The PDK used here is ASAP7 with modified .lib files: the timing, capacitance and power values were changed, while the .lef, .gds and wire RC files are unchanged. All results below are for the modified .lib, and differ from what the original PDK gives.

File: config.mk
export PLATFORM = asap7
export DESIGN_NAME = memory_arbiter
export DESIGN_NICKNAME = d
export VERILOG_FILES = /design/src/rtl/memory_arbiter.sv
export SDC_FILE = /design/constraint.sdc
export NUM_CORES = 1
export LEC_CHECK = 0
export BC_NLDM_LIB_FILES = /design/modified/asap7sc7p5t_AO_RVT_FF_nldm_211120.lib /design/modified/asap7sc7p5t_INVBUF_RVT_FF_nldm_220122.lib /design/modified/asap7sc7p5t_OA_RVT_FF_nldm_211120.lib /design/modified/asap7sc7p5t_SIMPLE_RVT_FF_nldm_211120.lib /design/modified/asap7sc7p5t_SEQ_RVT_FF_nldm_220123.lib
export BUFFER_PORTS_ARGS = -buffer_cell BUFx2_ASAP7_75t_R
export CAP_MARGIN = 20
export CELL_PAD_IN_SITES_DETAIL_PLACEMENT = 1
export CELL_PAD_IN_SITES_GLOBAL_PLACEMENT = 2
export CORE_ASPECT_RATIO = 1.1
export CORE_MARGIN = 2
export CORE_UTILIZATION = 34
export CORNER = BC
export DETAILED_ROUTE_END_ITERATION = 8
export PLACE_DENSITY = 0.83
export SYNTH_ARGS = -nofsm -noshare
export SYNTH_HDL_FRONTEND = slang
export SYNTH_SLANG_ARGS = --single-unit
File: constraint.sdc
# times in ps, capacitances in fF
create_clock -name clk -period 480 [get_ports clk]
set_input_delay 96 -clock clk [delete_from_list [all_inputs] [get_ports clk]]
set_output_delay 96 -clock clk [all_outputs]
set_load 1 [all_outputs]
File: src/rtl/memory_arbiter.sv
`default_nettype none
// ============================================================================
//  Module      : memory_arbiter
//  Description : Arbitrates between an instruction-fetch requester and a
//                load/store requester for access to a program RAM and a
//                variable RAM. One transaction at a time.
//                FSM: IDLE -> ACCESS -> [WAIT] -> RESP -> IDLE.
//                Round-robin arbitration when both requesters ask at once.
//  Ports       : clk, rst_n (sync, active-low)
//                fetch_req/fetch_address -> fetch_ack/fetch_data
//                ls_req/ls_op/ls_address/ls_wdata/program_counter
//                    -> ls_ack/ls_rdata/ls_error
//                p_ram_* / v_ram_* : single-port RAM interfaces
//                                    (rw 1 = write, 0 = read)
//                busy              : high whenever the FSM is not IDLE
//  Revision    : 1.0 - initial release
// ============================================================================
module memory_arbiter #(
    parameter int ADDRESS_WIDTH = 16,
    parameter int DATA_WIDTH    = 16,
    parameter int RAM_LATENCY   = 1
) (
    input  logic                     clk,
    input  logic                     rst_n,
    input  logic                     fetch_req,
    input  logic [ADDRESS_WIDTH-1:0] fetch_address,
    output logic                     fetch_ack,
    output logic [DATA_WIDTH-1:0]    fetch_data,
    input  logic                     ls_req,
    input  logic [2:0]               ls_op,
    input  logic [ADDRESS_WIDTH-1:0] ls_address,
    input  logic [DATA_WIDTH-1:0]    ls_wdata,
    input  logic [ADDRESS_WIDTH-1:0] program_counter,
    output logic                     ls_ack,
    output logic [DATA_WIDTH-1:0]    ls_rdata,
    output logic                     ls_error,
    output logic                     p_ram_en,
    output logic                     p_ram_rw,
    output logic [ADDRESS_WIDTH-1:0] p_ram_address,
    output logic [DATA_WIDTH-1:0]    p_ram_wdata,
    input  logic [DATA_WIDTH-1:0]    p_ram_rdata,
    output logic                     v_ram_en,
    output logic                     v_ram_rw,
    output logic [ADDRESS_WIDTH-1:0] v_ram_address,
    output logic [DATA_WIDTH-1:0]    v_ram_wdata,
    input  logic [DATA_WIDTH-1:0]    v_ram_rdata,
    output logic                     busy
);

    localparam logic [1:0] S_IDLE   = 2'd0;
    localparam logic [1:0] S_ACCESS = 2'd1;
    localparam logic [1:0] S_WAIT   = 2'd2;
    localparam logic [1:0] S_RESP   = 2'd3;

    localparam logic [2:0] c_op_load   = 3'd1;
    localparam logic [2:0] c_op_store  = 3'd2;
    localparam logic [2:0] c_op_loadv  = 3'd3;
    localparam logic [2:0] c_op_storev = 3'd4;
    localparam logic [2:0] c_op_peek   = 3'd5;

    localparam logic [3:0]               c_wait_init = 4'(RAM_LATENCY - 1);
    localparam logic [ADDRESS_WIDTH-1:0] c_addr_one  = {{(ADDRESS_WIDTH-1){1'b0}}, 1'b1};

    logic [1:0]               r_state;
    logic                     r_last_grant;   // 1 = last grant went to load/store
    logic                     r_grant_ls;
    logic                     r_write;
    logic                     r_vram;
    logic [3:0]               r_wait_cnt;
    logic                     r_fetch_ack;
    logic [DATA_WIDTH-1:0]    r_fetch_data;
    logic                     r_ls_ack;
    logic [DATA_WIDTH-1:0]    r_ls_rdata;
    logic                     r_ls_error;
    logic                     r_p_en;
    logic                     r_p_rw;
    logic [ADDRESS_WIDTH-1:0] r_p_address;
    logic [DATA_WIDTH-1:0]    r_p_wdata;
    logic                     r_v_en;
    logic                     r_v_rw;
    logic [ADDRESS_WIDTH-1:0] r_v_address;
    logic [DATA_WIDTH-1:0]    r_v_wdata;

    // On a tie, load/store wins unless it was the last one served.
    logic                     w_grant_ls;
    logic                     w_grant_fetch;
    logic                     w_ls_valid;
    logic                     w_ls_write;
    logic                     w_ls_vram;
    logic [ADDRESS_WIDTH-1:0] w_ls_addr;

    assign w_grant_ls    = ls_req && (!fetch_req || !r_last_grant);
    assign w_grant_fetch = fetch_req && !w_grant_ls;
    assign w_ls_valid    = (ls_op >= c_op_load) && (ls_op <= c_op_peek);
    assign w_ls_write    = (ls_op == c_op_store) || (ls_op == c_op_storev);
    assign w_ls_vram     = (ls_op == c_op_loadv) || (ls_op == c_op_storev);
    // PEEK reads the word after the PC; the add wraps naturally at the width.
    assign w_ls_addr     = (ls_op == c_op_peek) ? (program_counter + c_addr_one) : ls_address;

    always_ff @(posedge clk) begin
        if (!rst_n) begin
            r_state      <= S_IDLE;
            r_last_grant <= 1'b0;
            r_grant_ls   <= 1'b0;
            r_write      <= 1'b0;
            r_vram       <= 1'b0;
            r_wait_cnt   <= 4'd0;
            r_fetch_ack  <= 1'b0;
            r_fetch_data <= '0;
            r_ls_ack     <= 1'b0;
            r_ls_rdata   <= '0;
            r_ls_error   <= 1'b0;
            r_p_en       <= 1'b0;
            r_p_rw       <= 1'b0;
            r_p_address  <= '0;
            r_p_wdata    <= '0;
            r_v_en       <= 1'b0;
            r_v_rw       <= 1'b0;
            r_v_address  <= '0;
            r_v_wdata    <= '0;
        end else begin
            case (r_state)
                S_IDLE: begin
                    if (w_grant_ls || w_grant_fetch) begin
                        r_grant_ls   <= w_grant_ls;
                        r_last_grant <= w_grant_ls;
                        if (w_grant_ls && !w_ls_valid) begin
                            // Invalid op: answer straight away, no RAM touched.
                            r_state    <= S_RESP;
                            r_ls_ack   <= 1'b1;
                            r_ls_error <= 1'b1;
                            r_ls_rdata <= '0;
                        end else begin
                            // RAM strobes are registered here so they are
                            // high for exactly the ACCESS cycle.
                            r_state <= S_ACCESS;
                            if (w_grant_ls) begin
                                r_write <= w_ls_write;
                                r_vram  <= w_ls_vram;
                                if (w_ls_vram) begin
                                    r_v_en      <= 1'b1;
                                    r_v_rw      <= w_ls_write;
                                    r_v_address <= w_ls_addr;
                                    r_v_wdata   <= w_ls_write ? ls_wdata : '0;
                                end else begin
                                    r_p_en      <= 1'b1;
                                    r_p_rw      <= w_ls_write;
                                    r_p_address <= w_ls_addr;
                                    r_p_wdata   <= w_ls_write ? ls_wdata : '0;
                                end
                            end else begin
                                r_write     <= 1'b0;
                                r_vram      <= 1'b0;
                                r_p_en      <= 1'b1;
                                r_p_rw      <= 1'b0;
                                r_p_address <= fetch_address;
                                r_p_wdata   <= '0;
                            end
                        end
                    end
                end
                S_ACCESS: begin
                    r_p_en      <= 1'b0;
                    r_p_rw      <= 1'b0;
                    r_p_address <= '0;
                    r_p_wdata   <= '0;
                    r_v_en      <= 1'b0;
                    r_v_rw      <= 1'b0;
                    r_v_address <= '0;
                    r_v_wdata   <= '0;
                    if (r_write) begin
                        // Only the load/store side can write.
                        r_state  <= S_RESP;
                        r_ls_ack <= 1'b1;
                    end else begin
                        r_state    <= S_WAIT;
                        r_wait_cnt <= c_wait_init;
                    end
                end
                S_WAIT: begin
                    if (r_wait_cnt == 4'd0) begin
                        r_state <= S_RESP;
                        if (r_grant_ls) begin
                            r_ls_rdata <= r_vram ? v_ram_rdata : p_ram_rdata;
                            r_ls_ack   <= 1'b1;
                        end else begin
                            r_fetch_data <= p_ram_rdata;
                            r_fetch_ack  <= 1'b1;
                        end
                    end else begin
                        r_wait_cnt <= r_wait_cnt - 4'd1;
                    end
                end
                S_RESP: begin
                    r_state     <= S_IDLE;
                    r_fetch_ack <= 1'b0;
                    r_ls_ack    <= 1'b0;
                    r_ls_error  <= 1'b0;
                end
                default: r_state <= S_IDLE;
            endcase
        end
    end

    assign fetch_ack     = r_fetch_ack;
    assign fetch_data    = r_fetch_data;
    assign ls_ack        = r_ls_ack;
    assign ls_rdata      = r_ls_rdata;
    assign ls_error      = r_ls_error;
    assign p_ram_en      = r_p_en;
    assign p_ram_rw      = r_p_rw;
    assign p_ram_address = r_p_address;
    assign p_ram_wdata   = r_p_wdata;
    assign v_ram_en      = r_v_en;
    assign v_ram_rw      = r_v_rw;
    assign v_ram_address = r_v_address;
    assign v_ram_wdata   = r_v_wdata;
    assign busy          = (r_state != S_IDLE);

endmodule
`default_nettype wire

File: asap7_excerpts/config.mk
# Some lines of asap7/config.mk
# A value set with ?= is a default, which the design's own settings replace.
export DONT_USE_CELLS          = *x1p*_ASAP7* *xp*_ASAP7*
export DONT_USE_CELLS          += SDF* ICG*
export IO_PLACER_H             ?= M4
export IO_PLACER_V             ?= M5
export PLACE_DENSITY ?= 0.60
export MIN_ROUTING_LAYER       ?= M2
export MIN_CLK_ROUTING_LAYER   ?= M4
export MAX_ROUTING_LAYER       ?= M7
File: asap7_excerpts/tech.lef
# Some lines of asap7/lef/asap7_tech_1x_201209.lef
LAYER M2
  TYPE ROUTING ;
  DIRECTION HORIZONTAL ;
  WIDTH 0.018 ;
  PITCH 0.045 0.036 ;
END M2
LAYER M3
  TYPE ROUTING ;
  DIRECTION VERTICAL ;
  PITCH 0.036 ;
  WIDTH 0.018 ;
END M3
LAYER M4
  TYPE ROUTING ;
  DIRECTION HORIZONTAL ;
  PITCH 0.048 ;
  WIDTH 0.024 ;
END M4
LAYER M5
  TYPE ROUTING ;
  DIRECTION VERTICAL ;
  PITCH 0.048 ;
  WIDTH 0.024 ;
END M5
LAYER M6
  TYPE ROUTING ;
  DIRECTION HORIZONTAL ;
  PITCH 0.064 ;
  WIDTH 0.032 ;
END M6
LAYER M7
  TYPE ROUTING ;
  DIRECTION VERTICAL ;
  PITCH 0.064 ;
  WIDTH 0.032 ;
  TYPE ROUTING ;
  DIRECTION VERTICAL ;
END M7
# Some lines of asap7/lef/asap7sc7p5t_28_R_1x_220121a.lef
SITE asap7sc7p5t
  CLASS CORE ;
  SIZE 0.054 BY 0.270 ;
END asap7sc7p5t
File: asap7_excerpts/setRC.tcl
# Some lines of asap7/setRC.tcl
# kohm/um and fF/um, for estimates until the routed wires are extracted.
set_layer_rc -layer M2 -resistance 4.62311E-02 -capacitance 1.84542E-01
set_layer_rc -layer M3 -resistance 3.63251E-02 -capacitance 1.53955E-01
set_layer_rc -layer M4 -resistance 2.03083E-02 -capacitance 1.89434E-01
set_layer_rc -layer M5 -resistance 1.93005E-02 -capacitance 1.71593E-01
set_layer_rc -layer M6 -resistance 1.18619E-02 -capacitance 1.76146E-01
set_layer_rc -layer M7 -resistance 1.25311E-02 -capacitance 1.47030E-01
set_wire_rc -signal -resistance 3.23151E-02 -capacitance 1.73323E-01
set_wire_rc -clock -resistance 5.13971E-02 -capacitance 1.44549E-01
File: asap7_excerpts/modified/cells.lib
/* modified .lib: these are not the original PDK's values */
/* Excerpt of the modified library that the flow read. Cells: for some kinds of gate, the type with
   the most total area after synthesis. It also covers part of the worst setup path after layout.
   Some of that path's arcs have their delay table, with only the index points near the path's slews
   and loads. The other tables are samples, cut to their first index points. Units and nominal
   conditions, the same in each file, are given once. Other cells, attributes and tables are
   omitted. */
/* /design/modified/asap7sc7p5t_AO_RVT_FF_nldm_211120.lib (modified) */
library (asap7sc7p5t_AO_RVT_FF_nldm_211120) {
  delay_model : table_lookup;
  capacitive_load_unit (1,ff);
  leakage_power_unit : "1pW";
  time_unit : "1ps";
  voltage_unit : "1V";
  input_threshold_pct_fall : 50;
  input_threshold_pct_rise : 50;
  nom_voltage : 0.77;
  output_threshold_pct_fall : 50;
  output_threshold_pct_rise : 50;
  slew_lower_threshold_pct_fall : 10;
  slew_lower_threshold_pct_rise : 10;
  slew_upper_threshold_pct_fall : 90;
  slew_upper_threshold_pct_rise : 90;
  lu_table_template (delay_template_7x7_x1) {
    variable_1 : input_net_transition;
    variable_2 : total_output_net_capacitance;
  }
  power_lut_template (power_template_7x7_x1) {
    variable_1 : input_transition_time;
    variable_2 : total_output_net_capacitance;
  }
  cell (AO32x1_ASAP7_75t_R) {
    area : 0.11664;
    leakage_power () {
      value : 98.8801;
    }
    pin (Y) {
      direction : output;
      function : "(A1 * A2 * A3) + (B1 * B2)";
      max_capacitance : 46.08;
      timing () {
        related_pin : "A1";
        timing_sense : positive_unate;
        timing_type : combinational;
        cell_rise (delay_template_7x7_x1) {
          index_1 ("5, 10");
          index_2 ("0.72, 1.44");
          values ( \
            "14.9754, 17.3653", \
            "16.1846, 18.5693" \
          );
        }
      }
      internal_power () {
        related_pin : "B2";
        when : "(!A1 * !A2 * !A3 * B1)";
        rise_power (power_template_7x7_x1) {
          index_1 ("5, 10");
          index_2 ("0.72, 1.44");
          values ( \
            "0.0858838, 0.0890083", \
            "0.0834398, 0.0863458" \
          );
        }
      }
    }
    pin (A1) {
      direction : input;
      capacitance : 0.689357;
      rise_capacitance : 0.683281;
      fall_capacitance : 0.689357;
    }
    pin (A2) {
      direction : input;
      capacitance : 0.582474;
      rise_capacitance : 0.582474;
      fall_capacitance : 0.578321;
    }
    pin (A3) {
      direction : input;
      capacitance : 0.641636;
      rise_capacitance : 0.641636;
      fall_capacitance : 0.637152;
    }
    pin (B1) {
      direction : input;
      capacitance : 0.602527;
      rise_capacitance : 0.601597;
      fall_capacitance : 0.602527;
    }
    pin (B2) {
      direction : input;
      capacitance : 0.54943;
      rise_capacitance : 0.54943;
      fall_capacitance : 0.543064;
    }
  }
}
/* /design/modified/asap7sc7p5t_INVBUF_RVT_FF_nldm_220122.lib (modified) */
library (asap7sc7p5t_INVBUF_RVT_FF_nldm_211120) {
  lu_table_template (delay_template_7x7_x1) {
    variable_1 : input_net_transition;
    variable_2 : total_output_net_capacitance;
  }
  power_lut_template (power_template_7x7_x1) {
    variable_1 : input_transition_time;
    variable_2 : total_output_net_capacitance;
  }
  cell (BUFx2_ASAP7_75t_R) {
    area : 0.0729;
    leakage_power () {
      value : 69.5829;
    }
    pin (Y) {
      direction : output;
      function : "A";
      max_capacitance : 92.16;
      timing () {
        related_pin : "A";
        timing_sense : positive_unate;
        timing_type : combinational;
        cell_fall (delay_template_7x7_x1) {
          index_1 ("10, 20");
          index_2 ("1.44, 2.88");
          values ( \
            "16.5363, 18.9696", \
            "19.9745, 22.4173" \
          );
        }
      }
    }
    pin (A) {
      direction : input;
      capacitance : 0.588583;
      rise_capacitance : 0.588583;
      fall_capacitance : 0.58824;
    }
  }
  cell (INVx1_ASAP7_75t_R) {
    area : 0.04374;
    leakage_power () {
      value : 20.8744;
    }
    pin (Y) {
      direction : output;
      function : "!A";
      max_capacitance : 46.08;
      timing () {
        related_pin : "A";
        timing_sense : negative_unate;
        timing_type : combinational;
        cell_fall (delay_template_7x7_x1) {
          index_1 ("20, 40, 80");
          index_2 ("1.44, 2.88");
          values ( \
            "7.62015, 10.7692", \
            "9.76253, 14.0207", \
            "12.3937, 18.0158" \
          );
        }
      }
      internal_power () {
        related_pin : "A";
        rise_power (power_template_7x7_x1) {
          index_1 ("5, 10, 20");
          index_2 ("0.72, 1.44");
          values ( \
            "0.104596, 0.107725", \
            "0.100708, 0.102591", \
            "0.102066, 0.102802" \
          );
        }
      }
    }
    pin (A) {
      direction : input;
      capacitance : 0.806785;
      rise_capacitance : 0.80674;
      fall_capacitance : 0.806785;
    }
  }
}
/* /design/modified/asap7sc7p5t_OA_RVT_FF_nldm_211120.lib (modified) */
library (asap7sc7p5t_OA_RVT_FF_nldm_211120) {
  lu_table_template (delay_template_7x7_x1) {
    variable_1 : input_net_transition;
    variable_2 : total_output_net_capacitance;
  }
  cell (OA211x2_ASAP7_75t_R) {
    area : 0.11664;
    leakage_power () {
      value : 105.475;
    }
    pin (Y) {
      direction : output;
      function : "(A1 * B * C) + (A2 * B * C)";
      max_capacitance : 92.16;
      timing () {
        related_pin : "A1";
        timing_sense : positive_unate;
        timing_type : combinational;
        cell_rise (delay_template_7x7_x1) {
          index_1 ("5, 10, 20");
          index_2 ("1.44, 2.88");
          values ( \
            "18.1975, 20.9089", \
            "19.532, 22.1534", \
            "22.1014, 24.7865" \
          );
        }
      }
    }
    pin (A1) {
      direction : input;
      capacitance : 0.681869;
      rise_capacitance : 0.676165;
      fall_capacitance : 0.681869;
    }
    pin (A2) {
      direction : input;
      capacitance : 0.718728;
      rise_capacitance : 0.718284;
      fall_capacitance : 0.718728;
    }
    pin (B) {
      direction : input;
      capacitance : 0.550641;
      rise_capacitance : 0.550641;
      fall_capacitance : 0.542167;
    }
    pin (C) {
      direction : input;
      capacitance : 0.563549;
      rise_capacitance : 0.563549;
      fall_capacitance : 0.553319;
    }
  }
}
/* /design/modified/asap7sc7p5t_SIMPLE_RVT_FF_nldm_211120.lib (modified) */
library (asap7sc7p5t_SIMPLE_RVT_FF_nldm_250407) {
  lu_table_template (delay_template_7x7) {
    variable_1 : input_net_transition;
    variable_2 : total_output_net_capacitance;
  }
  cell (AND2x2_ASAP7_75t_R) {
    area : 0.08748;
    cell_leakage_power : 87.7339;
    leakage_power () {
      value : 87.7339;
    }
    pin (Y) {
      direction : output;
      function : "(A * B)";
      max_capacitance : 92.16;
      timing () {
        related_pin : "B";
        timing_sense : positive_unate;
        timing_type : combinational;
        cell_rise (delay_template_7x7) {
          index_1 ("80, 160, 320");
          index_2 ("2.88, 5.76");
          values ( \
            "31.7341, 36.5246", \
            "37.8892, 42.8028", \
            "44.8695, 50.1824" \
          );
        }
      }
    }
    pin (A) {
      direction : input;
      capacitance : 0.599459;
      rise_capacitance : 0.599459;
      fall_capacitance : 0.58749;
    }
    pin (B) {
      direction : input;
      capacitance : 0.611632;
      rise_capacitance : 0.610707;
      fall_capacitance : 0.611632;
    }
  }
  cell (NAND2x1_ASAP7_75t_R) {
    area : 0.08748;
    cell_leakage_power : 86.8971;
    leakage_power () {
      value : 86.8971;
    }
    pin (Y) {
      direction : output;
      function : "(!A) + (!B)";
      max_capacitance : 46.08;
      timing () {
        related_pin : "A";
        timing_sense : negative_unate;
        timing_type : combinational;
        cell_rise (delay_template_7x7) {
          index_1 ("5, 10, 20");
          index_2 ("0.72, 1.44, 2.88");
          values ( \
            "8.91818, 11.2208, 15.6967", \
            "10.8031, 13.1194, 17.6258", \
            "14.1384, 16.8945, 21.5786" \
          );
        }
      }
    }
    pin (A) {
      direction : input;
      capacitance : 1.0574;
      rise_capacitance : 1.0574;
      fall_capacitance : 1.0244;
    }
    pin (B) {
      direction : input;
      capacitance : 1.05894;
      rise_capacitance : 1.05736;
      fall_capacitance : 1.05894;
    }
  }
  cell (NOR2x1_ASAP7_75t_R) {
    area : 0.08748;
    cell_leakage_power : 59.176;
    leakage_power () {
      value : 59.176;
    }
    pin (Y) {
      direction : output;
      function : "(!A * !B)";
      max_capacitance : 46.08;
      timing () {
        related_pin : "A";
        timing_sense : negative_unate;
        timing_type : combinational;
        cell_rise (delay_template_7x7) {
          index_1 ("5, 10, 20");
          index_2 ("0.72, 1.44");
          values ( \
            "8.16867, 10.443", \
            "9.63594, 11.9828", \
            "11.5263, 14.3244" \
          );
        }
      }
    }
    pin (A) {
      direction : input;
      capacitance : 1.04586;
      rise_capacitance : 1.01064;
      fall_capacitance : 1.04586;
    }
    pin (B) {
      direction : input;
      capacitance : 1.06002;
      rise_capacitance : 1.06002;
      fall_capacitance : 1.05814;
    }
  }
  cell (OR2x2_ASAP7_75t_R) {
    area : 0.08748;
    cell_leakage_power : 114.275;
    leakage_power () {
      value : 114.275;
    }
    pin (Y) {
      direction : output;
      function : "(A) + (B)";
      max_capacitance : 92.16;
      timing () {
        related_pin : "A";
        timing_sense : positive_unate;
        timing_type : combinational;
        cell_rise (delay_template_7x7) {
          index_1 ("5, 10, 20");
          index_2 ("1.44, 2.88");
          values ( \
            "18.2831, 21.2979", \
            "20.2808, 23.2878", \
            "24.046, 27.0528" \
          );
        }
      }
    }
    pin (A) {
      direction : input;
      capacitance : 0.597084;
      rise_capacitance : 0.583971;
      fall_capacitance : 0.597084;
    }
    pin (B) {
      direction : input;
      capacitance : 0.594924;
      rise_capacitance : 0.594924;
      fall_capacitance : 0.59433;
    }
  }
  cell (XNOR2x2_ASAP7_75t_R) {
    area : 0.16038;
    cell_leakage_power : 120.405;
    leakage_power () {
      value : 120.405;
    }
    pin (Y) {
      direction : output;
      function : "(A * B) + (!A * !B)";
      max_capacitance : 92.16;
      timing () {
        related_pin : "A";
        timing_sense : non_unate;
        timing_type : combinational;
        cell_rise (delay_template_7x7) {
          index_1 ("5, 10, 20");
          index_2 ("1.44, 2.88");
          values ( \
            "26.5412, 29.4435", \
            "28.0201, 30.9293", \
            "30.6085, 33.514" \
          );
        }
      }
    }
    pin (A) {
      direction : input;
      capacitance : 1.53678;
      rise_capacitance : 1.52768;
      fall_capacitance : 1.53678;
    }
    pin (B) {
      direction : input;
      capacitance : 1.44036;
      rise_capacitance : 1.44036;
      fall_capacitance : 1.30387;
    }
  }
}
/* /design/modified/asap7sc7p5t_SEQ_RVT_FF_nldm_220123.lib (modified) */
library (asap7sc7p5t_SEQ_RVT_FF_nldm_220123) {
  lu_table_template (delay_template_7x7) {
    variable_1 : input_net_transition;
    variable_2 : total_output_net_capacitance;
  }
  power_lut_template (passive_power_template_7x1) {
    variable_1 : input_transition_time;
  }
  cell (DFFHQNx1_ASAP7_75t_R) {
    area : 0.2916;
    leakage_power () {
      value : 161.247;
    }
    pin (QN) {
      direction : output;
      function : "IQN";
      max_capacitance : 46.08;
      timing () {
        related_pin : "CLK";
        timing_sense : non_unate;
        timing_type : rising_edge;
        cell_rise (delay_template_7x7) {
          index_1 ("20, 40");
          index_2 ("5.76, 11.52, 23.04, 46.08");
          values ( \
            "41.2837, 53.0919, 75.591, 120.211", \
            "44.0283, 55.8363, 78.3386, 122.951" \
          );
        }
      }
    }
    pin (CLK) {
      direction : input;
      capacitance : 0.751694;
      rise_capacitance : 0.745127;
      fall_capacitance : 0.751694;
      internal_power () {
        when : "(!D * !QN)";
        fall_power (passive_power_template_7x1) {
          index_1 ("5, 10");
          values ( \
            "0.547454, 0.543034" \
          );
        }
      }
    }
    pin (D) {
      direction : input;
      capacitance : 0.894744;
      rise_capacitance : 0.894744;
      fall_capacitance : 0.891729;
    }
    ff (IQN,IQNN) {
      clocked_on : "CLK";
      next_state : "!D";
    }
  }
}
(results with the modified .lib)
---- Word level (Yosys, flattened, before mapping) ----
Cells that the tools add are included.
storage, ports and cells
  flip-flop bits (word level) ............. 112
  output and inout port bits .............. 104
  logic and storage cells ................. 142
cells by class
  add/subtract/negate cells ............... 2
  $lt $le $gt $ge ......................... 2
  equal/unequal tests ..................... 19
  multiplexer cells ....................... 68
  bitwise logic cells ..................... 2
  reduce and logical (&&, ||, !) cells .... 31
operator list
  operator                                                            number
  16-bit 2-to-1 mux                                                   23
  16-bit one-hot mux with 2 select lines                              5
  1-bit 2-to-1 mux                                                    26
  2-bit != test, second input constant                                11
  16-bit by 1-bit adder with 16-bit output, second input constant     1
  3-bit AND reduction                                                 5
  5-bit AND reduction                                                 3
  1-bit one-hot mux with 2 select lines                               6
  2-bit nonzero test                                                  6
  4-bit 2-to-1 mux                                                    2
  2-bit one-hot mux with 4 select lines                               1
  4-bit one-hot mux with 2 select lines                               1
  3-bit by 2-bit == test with 1-bit output, second input constant     2
  3-bit == test, second input constant                                2
  2-bit 2-to-1 mux                                                    3
  2-bit == test, second input constant                                2
  1-bit logical AND                                                   4
  1-bit zero test                                                     4
  4-bit zero test                                                     1
  1-bit logical OR                                                    4
  1-bit one-hot mux with 4 select lines                               1
  2-bit AND reduction                                                 2
  4-bit AND reduction                                                 1
  4-bit by 1-bit subtractor with 4-bit output, second input constant  1
  6 further kinds                                                     7

---- Longest topological paths before layout ----
  depth in word-level cells ............... 8
  mapped depth ............................ 9

---- Least setup slack after synthesis ----
No wires, ideal clock.
  path type ............................... input-to-reg
  from .................................... in ls_op[1]
  to ...................................... reg r_ls_rdata[10] (netlist: ls_rdata[10])
  library setup time ...................... 11.4 ps
  arrival time ............................ 277.2 ps
  data required time ...................... 468.6 ps
  path slack .............................. 191.4 ps
  stages on the path ...................... 8
  cell sequence ........................... BUFx4f -> OR3x1 -> AO221x2 -> AND2x4 -> OR3x2 -> BUFx6f -> NAND2x1 -> AND3x2
on the way
  word-level cells in the longest chain between the ends .. 6
  elaborated cells on any way between the ends .. 7
RTL lines
  what                                                                                                     RTL line  source
  from (decl)                                                                                              30        input logic [2:0] ls_op,
  3-bit by 1-bit >= comparator with 1-bit output / 3-bit less-or-equal comparator (equally long branches)  94        assign w_ls_valid = (ls_op >= c_op_load) && (ls_op <= c_op_peek);
  1-bit logical AND *                                                                                      94
  1-bit zero test *                                                                                        127       if (w_grant_ls && !w_ls_valid) begin
  1-bit logical AND *                                                                                      127
  2-bit != test (no line) *                                                                                -
  5-bit AND reduction (no line) *                                                                          -
  to (signal assigned)                                                                                     184       r_ls_rdata <= r_vram ? v_ram_rdata : p_ram_rdata;
  to (decl)                                                                                                73        logic [DATA_WIDTH-1:0] r_ls_rdata;
Every way passes the cells marked *; elsewhere a longest branch is shown, timed or not.
A chain may end at the register's enable or synchronous reset.

---- Worst setup path in the final report ----
  from .................................... reg r_state[0]
  to ...................................... out busy
on the way
  word-level cells in the longest chain between the ends .. 1
RTL lines
  what                    RTL line  source
  from (decl)             64        logic [1:0] r_state;
  from (signal assigned)  102       r_state <= S_IDLE;
  from (signal assigned)  129       r_state <= S_RESP;
  from (signal assigned)  136       r_state <= S_ACCESS;
  2-bit nonzero test      218       assign busy = (r_state != S_IDLE);
  to (decl)               47        output logic busy
No other way between the ends.

---- The excerpt's cells in the synthesized netlist ----
instances and area
  library cell                   number  area of all instances (sq um)
  DFFHQNx1                       112     32.659
  AO32x1                         58      6.765
  INVx1                          121     5.293
  AND2x2                         53      4.636
  OA211x2                        25      2.916
  BUFx2                          39      2.843
  NAND2x1                        30      2.624
  XNOR2x2                        11      1.764
  OR2x2                          13      1.137
  NOR2x1                         6       0.525
  types not in the excerpt (23)  171     17.715
  all cells                      639     78.878

---- Slew, load and delay along the final worst setup path ----
With extracted wires. A load is pins plus wire; the timer also models wire resistance, so a delay can differ from the table's value at that load.
launch
  path type ............................... reg-to-output
  clock arrival at the launching flip-flop .. 60.2 ps
arcs
  library cell  timing arc  transitions  input wire delay (ps)  input transition (ps)  output load (fF)  arc delay (ps)
  DFFHQNx1      CLK->QN     rise->rise   0.0                    35.4                   22.15             73.1
  AND2x2        B->Y        rise->rise   1.5                    107.9                  4.12              35.8
  INVx1         A->Y        rise->fall   0.1                    20.0                   2.27              9.4
  BUFx2         A->Y        fall->fall   0.1                    12.1                   1.74              17.6
at the end point
  arrival time ............................ 198.0 ps
  data required time ...................... 384.0 ps
  path slack .............................. 186.0 ps

(results with the modified .lib)
==> results.rst <==
.. list-table::
   :header-rows: 1

   * - Metric
     - Value
   * - Post-route cell area
     - 96.2 um2
   * - Post-Route Utilization
     - 42.6%
   * - Residual DRC count
     - 0
   * - Origin of the critical flop-to-flop path
     - r_state[0]$_SDFFE_PN0P_
   * - Worst path slowest cell
     - DFFHQNx1_ASAP7_75t_R
   * - Post-Syn Area per Cell
     - 0.123 um2
   * - Sequential fraction of the synthesis area
     - 41.4%
   * - Most common cell after layout, fill and taps aside
     - BUFx2_ASAP7_75t_R
   * - Cells taking the most area after synthesis
     - DFFHQNx1_ASAP7_75t_R 41%, AO32x1_ASAP7_75t_R 8.6%, AO21x1_ASAP7_75t_R 7.7%
   * - Library cell with the largest summed area after synthesis
     - DFFHQNx1_ASAP7_75t_R
   * - Avg WL per Cell
     - 2.54 um
   * - Hold Crit Depth
     - 2
   * - Iter 0 DRT Violations
     - 150
   * - Number of global-route vias before repair
     - 6,251
   * - Total routed wirelength
     - 2370 um
   * - Seq cells post-synth
     - 112
   * - # H-tree levels
     - 3
   * - CP peak stage delay
     - 73 ps
   * - I/O pin count
     - 207
   * - R2R setup slack
     - 188 ps
   * - Worst-Skew Late Latency
     - 61 ps
   * - Hold Path Origin
     - v_ram_wdata[15]$_SDFFE_PN0P_
   * - Post-cts repair resize count
     - 0
   * - Share of layout cells above drive strength 1
     - 45.6%
   * - Worst Setup Start Kind
     - register
   * - Core ar.
     - 226 um2
   * - TritonCTS clock tree
     - built
   * - Pre-antenna DRT Iters
     - 4
   * - Cell family with most CP delay
     - flip-flops
   * - Number of antenna-violating nets in the routed design
     - 0
   * - Overflow after GRT
     - 0
   * - Ordered list of cells on the worst path
     - AND2x2 -> INVx1 -> BUFx2
   * - Hold Crit Endpoint
     - v_ram_wdata[15]$_SDFFE_PN0P_
   * - Number of buffers inserted for hold repair after clock tree synthesis
     - 0
   * - First-pass GRT wire length
     - 3560 um
   * - Number of CTS-inserted buffers
     - 9
   * - Hold Fails Final Rpt
     - 0
   * - Initial Utilization
     - 34.9%
   * - Post-Place Cell Area
     - 93.9 um2
   * - Most frequent cells in the layout
     - 206 x BUFx2_ASAP7_75t_R, 121 x INVx1_ASAP7_75t_R, 112 x DFFHQNx1_ASAP7_75t_R
   * - Vias per Instance
     - 6.88
   * - Buffer and inverter count on the worst path
     - 2
   * - Via count
     - 6,423
   * - Nets
     - 916
   * - HPWL after DPL
     - 1860 um
   * - Clk pin slew, worst setup/hold paths
     - 39 ps
   * - Number of cells after detailed placement
     - 918
   * - Number of buffers added for setup after CTS
     - 0
   * - Max-capacitance violation count
     - 0
   * - Maximum VDD drop
     - 2450 uV
   * - Number of warnings reported in the yosys synthesis log
     - 1
   * - Final Setup Violations
     - 0
   * - Gp weighted congestion
     - 0.546
   * - Filler instances
     - 1,544
   * - Leakage component of the power
     - 0.0604 uW
   * - Critical path capture point type
     - primary output
   * - Worst hold-check path type
     - reg -> reg
   * - Arrival time reported for the critical path endpoint
     - 198 ps
   * - Diode count
     - 0
   * - Final number of max-transition violations
     - 0
   * - Peak clock frequency supported by timing
     - 3.40 GHz
   * - Ratio of total power to cell area
     - 8300 nW/um2
   * - Die ar.
     - 370 um2
   * - Global-route total usage across every layer
     - 7.56%
   * - Type of the setup path with the least slack
     - reg -> out
   * - Post-route non-filler standard cell count
     - 934
   * - RSZ-0062 raised after global routing
     - no
   * - Final TNS setup
     - 0 ps
   * - Die boundary width
     - 18.5 um
   * - Synth-to-layout area growth
     - 22.0%
   * - Total area of sequential cells
     - 32.7 um2
   * - Cell row count
     - 58
   * - Final worst clock skew
     - 5.17 ps
   * - Slew headroom
     - 48.4%
   * - Largest fanout on the critical path
     - 22
   * - Final worst path period share
     - 61.3%
   * - Synthesized netlist net count
     - 742
   * - Actual transition at the worst max-transition pin
     - 165 ps
   * - Logic depth of the worst register-to-register path
     - 6
   * - Run status
     - complete, no violations
   * - Number of clock sinks seen by CTS
     - 112
   * - Number of I/O port buffers
     - 206
   * - Syn Std Cell Area
     - 78.9 um2
   * - Top_reg_cell synth
     - DFFHQNx1_ASAP7_75t_R
   * - Clock root buffer
     - BUFx4_ASAP7_75t_R
   * - Terminus of the critical flop-to-flop path
     - v_ram_address[7]$_SDFFE_PN0P_
   * - Pin count of the biggest net entering global routing
     - 46
   * - Y dimension of the die
     - 20.0 um
   * - Max Buffers Root-to-Sink
     - 2
   * - Required time worst endpoint
     - 384 ps
   * - Area of combinational cells with multiple inputs
     - 37.3 um2
   * - Async set or reset register ratio after synthesis
     - 0%
   * - Number of distinct standard cells referenced by the synthesized netlist
     - 33
   * - Synth top area share
     - 41.4%
   * - Syn Inst Count
     - 639
   * - Fin crit period
     - 294 ps
worst register-to-register path: stages (launching register included):
cell	delay, ps
DFFHQNx1_ASAP7_75t_R	69
AND2x2_ASAP7_75t_R	41
AND2x2_ASAP7_75t_R	27
AND2x2_ASAP7_75t_R	38
AND3x1_ASAP7_75t_R	53
OA211x2_ASAP7_75t_R	47
AO21x1_ASAP7_75t_R	16
flip-flops by register name, summed over array words and instances (netlist names), 2 cells and up:
signal	cells
v_ram_address	16
p_ram_address	16
fetch_data	16
r_state	2
ls_rdata	16
p_ram_wdata	16
r_wait_cnt	4
v_ram_wdata	16
report_power, final:
part	internal (uW)	leakage, uW	switching (uW)	total [uW]
clock	50.5	0.00103	183	233
combinational	101	0.0397	141	241
sequential	301	0.0196	23.2	324
layer usage:
metal	global-route usage, %	up-vias	wire length [um]
M1	-	2526	-
M2	15.3	3397	879
M3	14.7	392	1080
M4	4.58	108	297
M5	2.47	0	117
M6	0	0	0
M7	0	-	0
how the worst max path moves through the flow:
stage | slack (ps) | startpoint | cells past startpoint | to
3_3_place_gp | 135 | ls_op[2] | 7 | p_ram_wdata[10]$_SDFFE_PN0P_
4_1_cts | 182 | r_state[0]$_SDFFE_PN0P_ | 3 | busy
2_1_floorplan | 191 | ls_op[1] | 8 | ls_rdata[10]$_SDFFE_PN0P_
3_5_place_dp | 127 | ls_op[2] | 7 | p_ram_wdata[6]$_SDFFE_PN0P_
6_report | 186 | r_state[0]$_SDFFE_PN0P_ | 3 | busy
5_1_grt | 176 | r_state[0]$_SDFFE_PN0P_ | 3 | busy
cell usage after synthesis, drive strengths merged, types with 3 or more instances:
cell type,instances
INV,121
DFFHQN,112
AO21,69
AO32,58
AND2,54
BUF,46
AND3,37
NAND2,30
OA211,25
OA21,14
OR2,13
XNOR2,11
AND4,9
OR3,7
NOR2,6
AND5,5
AO222,5
XOR2,5
AO22,3
OAI21,3
layout make-up:
| cell class | count | share of cell area [%] |
|---|---|---|
| inverters | 121 | 5.50 |
| flip-flops and latches | 112 | 33.9 |
| well taps | 116 | 3.52 |
| clock inverters | 7 | 1.48 |
| multi-input cells | 360 | 38.7 |
| repair buffers | 209 | 15.9 |
| clock buffers | 9 | 0.955 |
cells by family after synthesis:
logic type | synth area share [%]
buffers and inverters | 11.3
AOI/OAI and AO/OA | 24.8
xor gates and xnor gates | 3.25
and+or+nand+nor | 19.2
DFF | 41.4
per-stage QoR:
stage | hold WS [ps] | setup slack (ps) | total power, uW
2_1_floorplan | 35.7 | 191 | 512
3_3_place_gp | 34.6 | 135 | 573
3_5_place_dp | 34.7 | 127 | 578
4_1_cts | 36.2 | 182 | 804
5_1_grt | 37.5 | 176 | 828
6_report | 36.1 | 186 | 798
No activity file was read; power rests on OpenSTA's default activity.
